--- config.mk ---
export PLATFORM = ihp-sg13g2
export DESIGN_NAME = hamming_secded_stream
export DESIGN_NICKNAME = d
export VERILOG_FILES = /design/src/rtl/hamming_secded_stream.sv
export SDC_FILE = /design/constraint.sdc
export NUM_CORES = 1
export LEC_CHECK = 0
export BUFFER_PORTS_ARGS = -buffer_cell sg13g2_buf_2
export CORE_ASPECT_RATIO = 0.9
export CORE_MARGIN = 35
export CORE_UTILIZATION = 60
export CTS_CLUSTER_SIZE = 7
export DETAILED_ROUTE_END_ITERATION = 7
export PLACE_DENSITY = 0.87
export SYNTH_ARGS = -nofsm -noshare
export SYNTH_HDL_FRONTEND = slang
export SYNTH_SLANG_ARGS = --single-unit
--- constraint.sdc ---
create_clock -name clk -period 1.7 [get_ports clk]
set_input_delay 0.34 -clock clk [delete_from_list [all_inputs] [get_ports clk]]
set_output_delay 0.34 -clock clk [all_outputs]
set_load 0.01 [all_outputs]
--- src/rtl/hamming_secded_stream.sv ---
// Two-stage SECDED decoder: corrects single-bit errors and flags double-bit errors.
// Output appears 2 cycles after acceptance; a downstream stall holds both stages and drops in_ready.
module hamming_secded_stream #(
   parameter int DATA_W = 11,
   parameter int PAR_W  = 4,
   parameter int CNT_W  = 16
) (
   input  logic                    clk,
   input  logic                    rst,
   input  logic [DATA_W+PAR_W:0]   entrada,
   input  logic                    in_valid,
   output logic                    in_ready,
   output logic [DATA_W-1:0]       saida,
   output logic                    out_valid,
   input  logic                    out_ready,
   output logic                    err_single,
   output logic                    err_double,
   output logic [PAR_W-1:0]        syndrome,
   output logic [CNT_W-1:0]        cnt_single,
   output logic [CNT_W-1:0]        cnt_double,
   input  logic                    cnt_clear
);
   localparam int CW_W = DATA_W + PAR_W;

   function automatic int min_par(input int dw);
      int r;
      r = 0;
      for (int k = 1; k < 31; k++)
         if (r == 0 && (1 << k) >= dw + k + 1) r = k;
      return r;
   endfunction

   // Codeword index of data bit j: the j-th non-power-of-two Hamming position.
   function automatic int data_pos(input int j);
      int cnt;
      int res;
      cnt = 0;
      res = 0;
      for (int p = 1; p <= CW_W; p++)
         if ((p & (p - 1)) != 0) begin
            if (cnt == j) res = p - 1;
            cnt++;
         end
      return res;
   endfunction

   generate
      if (DATA_W < 1 || PAR_W != min_par(DATA_W)) begin : g_bad_param
         $error("hamming_secded_stream: PAR_W does not match DATA_W");
      end
   endgenerate

   logic                  s1_vld_q;
   logic [CW_W-1:0]       s1_cw_q;
   logic [PAR_W-1:0]      s1_syn_q;
   logic                  s1_pa_q;
   logic                  out_vld_q;
   logic [DATA_W-1:0]     saida_q;
   logic                  err_single_q;
   logic                  err_double_q;
   logic [PAR_W-1:0]      syndrome_q;
   logic [CNT_W-1:0]      cnt_single_q;
   logic [CNT_W-1:0]      cnt_double_q;

   logic                  s2_adv;
   logic                  s1_adv;
   logic                  s2_load;
   logic [PAR_W-1:0]      syn_d;
   logic                  pa_d;
   logic [CW_W-1:0]       fixed_cw;
   logic [DATA_W-1:0]     data_d;
   logic                  single_d;
   logic                  double_d;
   logic [CNT_W-1:0]      cnt_single_d;
   logic [CNT_W-1:0]      cnt_double_d;

   assign s2_adv   = !out_vld_q || out_ready;
   assign s1_adv   = !s1_vld_q || s2_adv;
   assign s2_load  = s2_adv && s1_vld_q;
   assign in_ready = s1_adv;

   always_comb begin
      syn_d = '0;
      for (int k = 0; k < PAR_W; k++)
         for (int i = 0; i < CW_W; i++)
            if ((((i + 1) >> k) & 1) == 1) syn_d[k] = syn_d[k] ^ entrada[i];
      pa_d = ^entrada;
   end

   always_comb begin
      fixed_cw = s1_cw_q;
      single_d = 1'b0;
      double_d = 1'b0;
      if (s1_syn_q == '0) begin
         single_d = s1_pa_q;
      end else if (s1_pa_q && int'(s1_syn_q) <= CW_W) begin
         single_d = 1'b1;
         for (int i = 0; i < CW_W; i++)
            if (int'(s1_syn_q) == i + 1) fixed_cw[i] = ~s1_cw_q[i];
      end else begin
         double_d = 1'b1;
      end
      data_d = '0;
      for (int j = 0; j < DATA_W; j++)
         data_d[j] = fixed_cw[data_pos(j)];
   end

   // Clear wins over a same-cycle increment; counts stick at all-ones.
   always_comb begin
      cnt_single_d = cnt_single_q;
      cnt_double_d = cnt_double_q;
      if (cnt_clear) begin
         cnt_single_d = '0;
         cnt_double_d = '0;
      end else if (s2_load) begin
         if (single_d && cnt_single_q != '1) cnt_single_d = cnt_single_q + CNT_W'(1);
         if (double_d && cnt_double_q != '1) cnt_double_d = cnt_double_q + CNT_W'(1);
      end
   end

   always_ff @(posedge clk) begin
      if (rst) begin
         s1_vld_q     <= 1'b0;
         s1_cw_q      <= '0;
         s1_syn_q     <= '0;
         s1_pa_q      <= 1'b0;
         out_vld_q    <= 1'b0;
         saida_q      <= '0;
         err_single_q <= 1'b0;
         err_double_q <= 1'b0;
         syndrome_q   <= '0;
         cnt_single_q <= '0;
         cnt_double_q <= '0;
      end else begin
         if (s1_adv) begin
            s1_vld_q <= in_valid;
            if (in_valid) begin
               s1_cw_q  <= entrada[CW_W-1:0];
               s1_syn_q <= syn_d;
               s1_pa_q  <= pa_d;
            end
         end
         if (s2_adv) begin
            out_vld_q <= s1_vld_q;
            if (s1_vld_q) begin
               saida_q      <= data_d;
               err_single_q <= single_d;
               err_double_q <= double_d;
               syndrome_q   <= s1_syn_q;
            end
         end
         cnt_single_q <= cnt_single_d;
         cnt_double_q <= cnt_double_d;
      end
   end

   assign out_valid  = out_vld_q;
   assign saida      = saida_q;
   assign err_single = err_single_q;
   assign err_double = err_double_q;
   assign syndrome   = syndrome_q;
   assign cnt_single = cnt_single_q;
   assign cnt_double = cnt_double_q;
endmodule

==> run_results.csv, run 1 <==
group,metric,value,unit
floorplanning,start_util,0.624,
floorplanning,n_tap_cell,0,
routing,drtIter0Drc,139,
run,drv_cap,0,
outcome,violations,"max-fanout violations",
timing,period_needed,1.46,ns
routing,metal2_length,7.03,mm
power,combPwrFrac,0.075,
worst_setup_path,startpoint,"s1_syn_q[0]",
timing,finalSetupViolCount,0,
layout,drive_above_1_share,0.168,
clock_tree,root_buffer,"buf_4",
routing,routedWlPerCell,23.4,um
global_route,grt_first_pass_wirelength,20.7,mm
clock_tree,cts_tree,"done",
synthesis,seq_area_frac_synth,0.513,
place,portBuffers,71,
synthesis,netlist_area,6390,um2
floorplanning,core,10300,um2
clock_tree,htree_levels,4,
power,netSwitchingFraction,0.173,
worst_setup_path,reg2reg_slack,0.24,ns
clock_tree,cts_hold_buf,0,
routing,drc,0,
power,leakage,183,nW
worst_setup_path,worst-path-max-fanout,7,
clock_tree,cts_setup_buffers,0,
floorplanning,io_pins,72,
worst_hold_path,hp-class,"input port to flip-flop",
clock_tree,numClockSinks,67,
global_route,metal4_usage,0.000145,
synthesis,syn_area_per_cell,16.4,um2
power,p_seq_frac,0.607,
timing,clock_skew,0.00340,ns
global_route,grt_max_degree,17,
power,switchingPower,0.639,mW
timing,worst_pin_slew,0.347,ns
floorplanning,row_count,25,
timing,slew_violations,0,
routing,first_pass_iters,4,
routing,drt-total-wl,13.1,mm
worst_setup_path,cp.required,1.90,ns
worst_setup_path,r2r_cells,5,
global_route,metal2_usage,0.150,
worst_setup_path,r2r-start,"s1_syn_q[0]",
worst_setup_path,startpoint_type,"flip-flop",
layout,fin_cells,559,
global_route,grt_usage,0.0605,
global_route,grt_pass1_vias,3199,
layout,fillCellCount,441,
synthesis,synth_cell_type_count,32,
place,globalplace.congestion,0.532,
place,place_inst,529,
power,clkPwrFrac,0.318,
routing,metal3WireLength,5.80,mm
routing,viasPerCell,5.42,
floorplanning,die_w,179,um
routing,wl_metal4,281,um
global_route,busiest_layer,"Metal2",
synthesis,synth-seq-cells,67,
routing,ant_nets,0,
synthesis,synthFlopType,"dfrbpq_1",
layout,utilization,0.779,
global_route,grt_util_metal3,0.0970,
layout,area_growth,25.0,%
worst_setup_path,rr_endpoint,"cnt_double[6]",
layout,num_antenna_cells,0,
timing,min_period_over_period,0.862,
outcome,status,"complete, but fails checks",
clock_tree,cts_buffers,17,
worst_setup_path,worst_ep_arrival_time,1.66,ns
worst_setup_path,endpoint,"cnt_double[6]",
global_route,overflow,0,
clock_tree,cts_resized,0,
clock_tree,clock_path_buffers,2,
timing,hold_violations,0,
timing,drv_fanout,1,
synthesis,yosys_warnings,1,
power,vdd_drop_max,5.22,mV
power,intPower,3.06,mW
timing,fmax,0.683,GHz
clock_tree,insertion_delay,0.33,ns
power,p_per_area,462,nW/um2
floorplanning,die_area,30000,um2
floorplanning,dieHeight,168,um
timing,tns,0,ns
worst_setup_path,crit_type,"flip-flop to flip-flop",
clock_tree,cts.reportedPaths.clkPinSlew,0.03,ns
place,hpwl,10.7,mm
timing,rsz0062_at_grt,"no",
synthesis,netlist_instances,389,
worst_setup_path,end_kind,"flip-flop",
timing,relSlewSlack,0.862,
routing,num_vias,3028,
layout,final_nets,569,
global_route,grt_antenna_before_repair,0,
placed cells by master (no fill, tap or decap), types with 5 or more instances in the layout:
master	netlist	layout
buf_8	0	16
nand3_1	13	13
and2_1	7	7
nor4_1	8	8
and4_1	6	6
a21oi_1	35	35
inv_1	10	23
tiehi	1	67
xnor2_1	32	32
dfrbpq_1	67	67
buf_1	12	17
nand4_1	6	6
nor2_1	63	63
nor3_1	27	27
o21ai_1	6	6
buf_2	1	71
xor2_1	18	18
nand2_1	47	47
nand2b_1	5	5
layer usage:
metal   vias to the layer above  part of all wire
Metal3                       56              0.44
Metal5                        -                 0
Metal4                        0             0.021
Metal1                     1631                 -
Metal2                     1341              0.54
flip-flops by register name, indices dropped and copies added, names as in the netlist:
signal / count
cnt_single: 16
s1_syn_q: 4
out_valid: 1
err_single: 1
s1_pa_q: 1
syndrome: 4
s1_cw_q: 11
s1_vld_q: 1
cnt_double: 16
err_double: 1
saida: 11
power groups by stage:
stage / combinational [mW] / clock, mW / sequential, mW
2_1_floorplan: 0.182 / 0 / 2.26
3_3_place_gp: 0.268 / 0 / 2.26
3_5_place_dp: 0.274 / 0 / 2.26
4_1_cts: 0.275 / 1.19 / 2.24
5_1_grt: 0.309 / 1.26 / 2.25
6_report: 0.276 / 1.17 / 2.24
cell usage after synthesis, drive strengths merged, types with 7 or more instances:
library cell | count | area (um2)
a21oi | 35 | 318
and2 | 7 | 63.5
buf | 14 | 111
dfrbpq | 67 | 3280
inv | 10 | 54.4
nand2 | 47 | 341
nand3 | 13 | 118
nor2 | 63 | 457
nor3 | 29 | 278
nor4 | 10 | 131
xnor2 | 32 | 464
xor2 | 18 | 261
metrics by stage:
stage	instance area [um2]	setup slack [ns]	power, mW	hold slack [ns]
2_1_floorplan	6870	0.487	2.44	0.288
3_3_place_gp	7530	0.358	2.53	0.287
3_5_place_dp	7530	0.199	2.54	0.291
4_1_cts	7990	0.247	3.71	0.197
5_1_grt	7990	0.146	3.82	0.183
6_report	7990	0.235	3.69	0.207
final cells by class:
class                           count  area (um2)  share of cell area
Inverter                           10        54.4             0.00681
Clock inverter                     13        70.8             0.00886
Multi-Input combinational cell    297        2940               0.368
Timing Repair Buffer               88         767              0.0960
Sequential cell                    67        3280               0.411
Clock buffer                       17         392              0.0490
Tie cell                           67         486              0.0609
cell families (layout without fill, tap and decap cells):
family / Yosys count / count (layout) / synth area share
AND/OR/NAND/NOR: 201 / 201 / 0.276
flip-flops: 67 / 67 / 0.513
XOR/XNOR: 50 / 50 / 0.114
AO/OA/AOI/OAI: 44 / 44 / 0.0647
buffers and inverters: 24 / 128 / 0.0258
multiplexers: 2 / 2 / 0.00568
other: 1 / 67 / 0.00114
worst max-delay path, cell delays in order, from the launching register on:
cell and delay [ns]:
dfrbpq_1 0.25, nor4_1 0.13, nor4_2 0.34, nand3_1 0.31, or3_1 0.21, a21oi_1 0.09
worst min-delay path by stage:
| stage | to | from | depth (start not counted) | slack [ns] |
|---|---|---|---|---|
| 3_3_place_gp | err_single | err_single | 2 | 0.29 |
| 6_report | s1_cw_q[11] | entrada[11] | 3 | 0.21 |
| 5_1_grt | s1_cw_q[11] | entrada[11] | 3 | 0.18 |
| 4_1_cts | s1_cw_q[5] | entrada[5] | 3 | 0.20 |
| 2_1_floorplan | s1_cw_q[10] | s1_cw_q[10] | 2 | 0.29 |
| 3_5_place_dp | err_single | err_single | 2 | 0.29 |
Power figures use the tool's default switching activity.
==> inputs of run 2 (changes only) <==
--- a/config.mk
+++ b/config.mk
@@ -11,6 +11,7 @@
 export CORE_UTILIZATION = 60
 export CTS_CLUSTER_SIZE = 7
 export DETAILED_ROUTE_END_ITERATION = 7
+export MAX_ROUTING_LAYER = Metal4
 export PLACE_DENSITY = 0.87
 export SYNTH_ARGS = -nofsm -noshare
 export SYNTH_HDL_FRONTEND = slang
==> run_results.csv, run 2 (synthesis gave the netlist of run 1 again) <==
group,metric,value,unit
worst_setup_path,slowest_stage,"nor4_2",
layout,layout_common_cells,"buf_2 (71), dfrbpq_1 (67), tiehi (67)",
timing,fmax,0.684,GHz
layout,num_antenna_cells,0,
worst_setup_path,critical-path-top-delay-family,"simple AND/OR/NAND/NOR gates",
layout,final_nets,569,
timing,tns,0,ns
timing,min_period_over_period,0.860,
worst_setup_path,startpoint_type,"flip-flop",
global_route,grt_max_degree,17,
worst_setup_path,end_kind,"flip-flop",
power,vdd_drop_max,5.21,mV
layout,drive_above_1_share,0.168,
routing,viasPerCell,5.43,
clock_tree,insertion_delay,0.33,ns
run,drv_cap,0,
clock_tree,root_buffer,"buf_4",
clock_tree,clock_path_buffers,2,
routing,routedWlPerCell,23.4,um
timing,clock_skew,0.00527,ns
clock_tree,cts.reportedPaths.clkPinSlew,0.03,ns
routing,drc,0,
floorplanning,start_util,0.624,
floorplanning,n_tap_cell,0,
routing,num_vias,3035,
routing,drt-total-wl,13.1,mm
timing,relSlewSlack,0.856,
timing,finalSetupViolCount,0,
place,hpwl,10.7,mm
worst_hold_path,hold-path-cell-count,3,
timing,worst_pin_slew,0.361,ns
global_route,overflow,0,
worst_setup_path,max_stage_delay,0.35,ns
floorplanning,dieHeight,168,um
floorplanning,die_area,30000,um2
global_route,grt_antenna_before_repair,0,
timing,rsz0062_at_grt,"no",
power,p_per_area,462,nW/um2
clock_tree,cts_tree,"done",
worst_setup_path,r2r_cells,5,
floorplanning,die_w,179,um
clock_tree,htree_levels,4,
place,post-place-ws,0.199,ns
global_route,grt_pass1_vias,3226,
layout,area_growth,25.0,%
clock_tree,cts_setup_buffers,0,
outcome,status,"complete, but fails checks",
clock_tree,cts_buffers,17,
routing,ant_nets,0,
worst_setup_path,path_cells,"nor4_1 -> nor4_2 -> nand3_1 -> or3_1 -> a21oi_1",
floorplanning,core,10300,um2
place,globalplace.congestion,0.662,
worst_setup_path,worst_ep_arrival_time,1.66,ns
clock_tree,cts_hold_buf,0,
floorplanning,row_count,25,
timing,period_needed,1.46,ns
clock_tree,cts_resized,0,
outcome,violations,"max-fanout violations",
power,p_total,3.69,mW
global_route,grt_usage,0.0834,
worst_setup_path,worst-path-max-fanout,7,
worst_setup_path,crit_type,"flip-flop to flip-flop",
timing,slew_violations,0,
worst_setup_path,cp_num_buf_inv,0,
worst_hold_path,hp-class,"input port to flip-flop",
routing,drtIter0Drc,139,
clock_tree,numClockSinks,67,
timing,setup_slack,0.238,ns
global_route,grt_first_pass_wirelength,20.7,mm
routing,first_pass_iters,4,
worst_setup_path,cp.required,1.90,ns
layout,utilization,0.779,
timing,drv_fanout,1,
worst_setup_path,path_depth,5,
timing,hold_violations,0,
layout,final_common_cell,"buf_2",
floorplanning,io_pins,72,
worst_setup_path,reg2reg_slack,0.24,ns
power,leakage,183,nW
place,portBuffers,71,
run 2: worst paths after layout:
kind | from | endpoint
worst max-delay path | s1_syn_q[0] | cnt_double[6]
worst min-delay path | entrada[6] | s1_cw_q[6]
worst max register to register | s1_syn_q[0] | cnt_double[6]
worst min register to register | err_single | err_single
run 2: power breakdown:
part | internal (mW) | switching (mW) | total [mW]
sequential | 2.21 | 0.0366 | 2.24
combinational | 0.117 | 0.158 | 0.276
clock | 0.731 | 0.443 | 1.17
run 2: final cells by class:
cell class                      count  area (um2)
Tie cell                           67         486
Multi-Input combinational cell    297        2940
Sequential cell                    67        3280
Timing Repair Buffer               88         767
Clock inverter                     13        70.8
Inverter                           10        54.4
Clock buffer                       17         392
Fill cell                         441        2260
run 2: through the flow:
stage | area [um2] | std cells | hold slack (ns)
after floorplan | 6870 | 455 | 0.288
after global placement | 7530 | 529 | 0.287
after detailed placement | 7530 | 529 | 0.291
after CTS | 7990 | 559 | 0.197
after global routing | 7990 | 559 | 0.182
final | 7990 | 559 | 0.209
run 2: worst reg2reg max path: cells and delay by family (launching register included):
kind / cells / stage delay (ns)
AND/OR/NAND/NOR: 4 / 0.99
AO/OA/AOI/OAI: 1 / 0.09
flip-flops: 1 / 0.26
run 2: metal layers:
metal   GRT usage  routed length, um  vias to the layer above
Metal2      0.149               6850                     1344
Metal1          -                  -                     1632
Metal4   0.000434                401                        0
Metal3     0.0970               5810                       59
Metal5          -                  0                        -
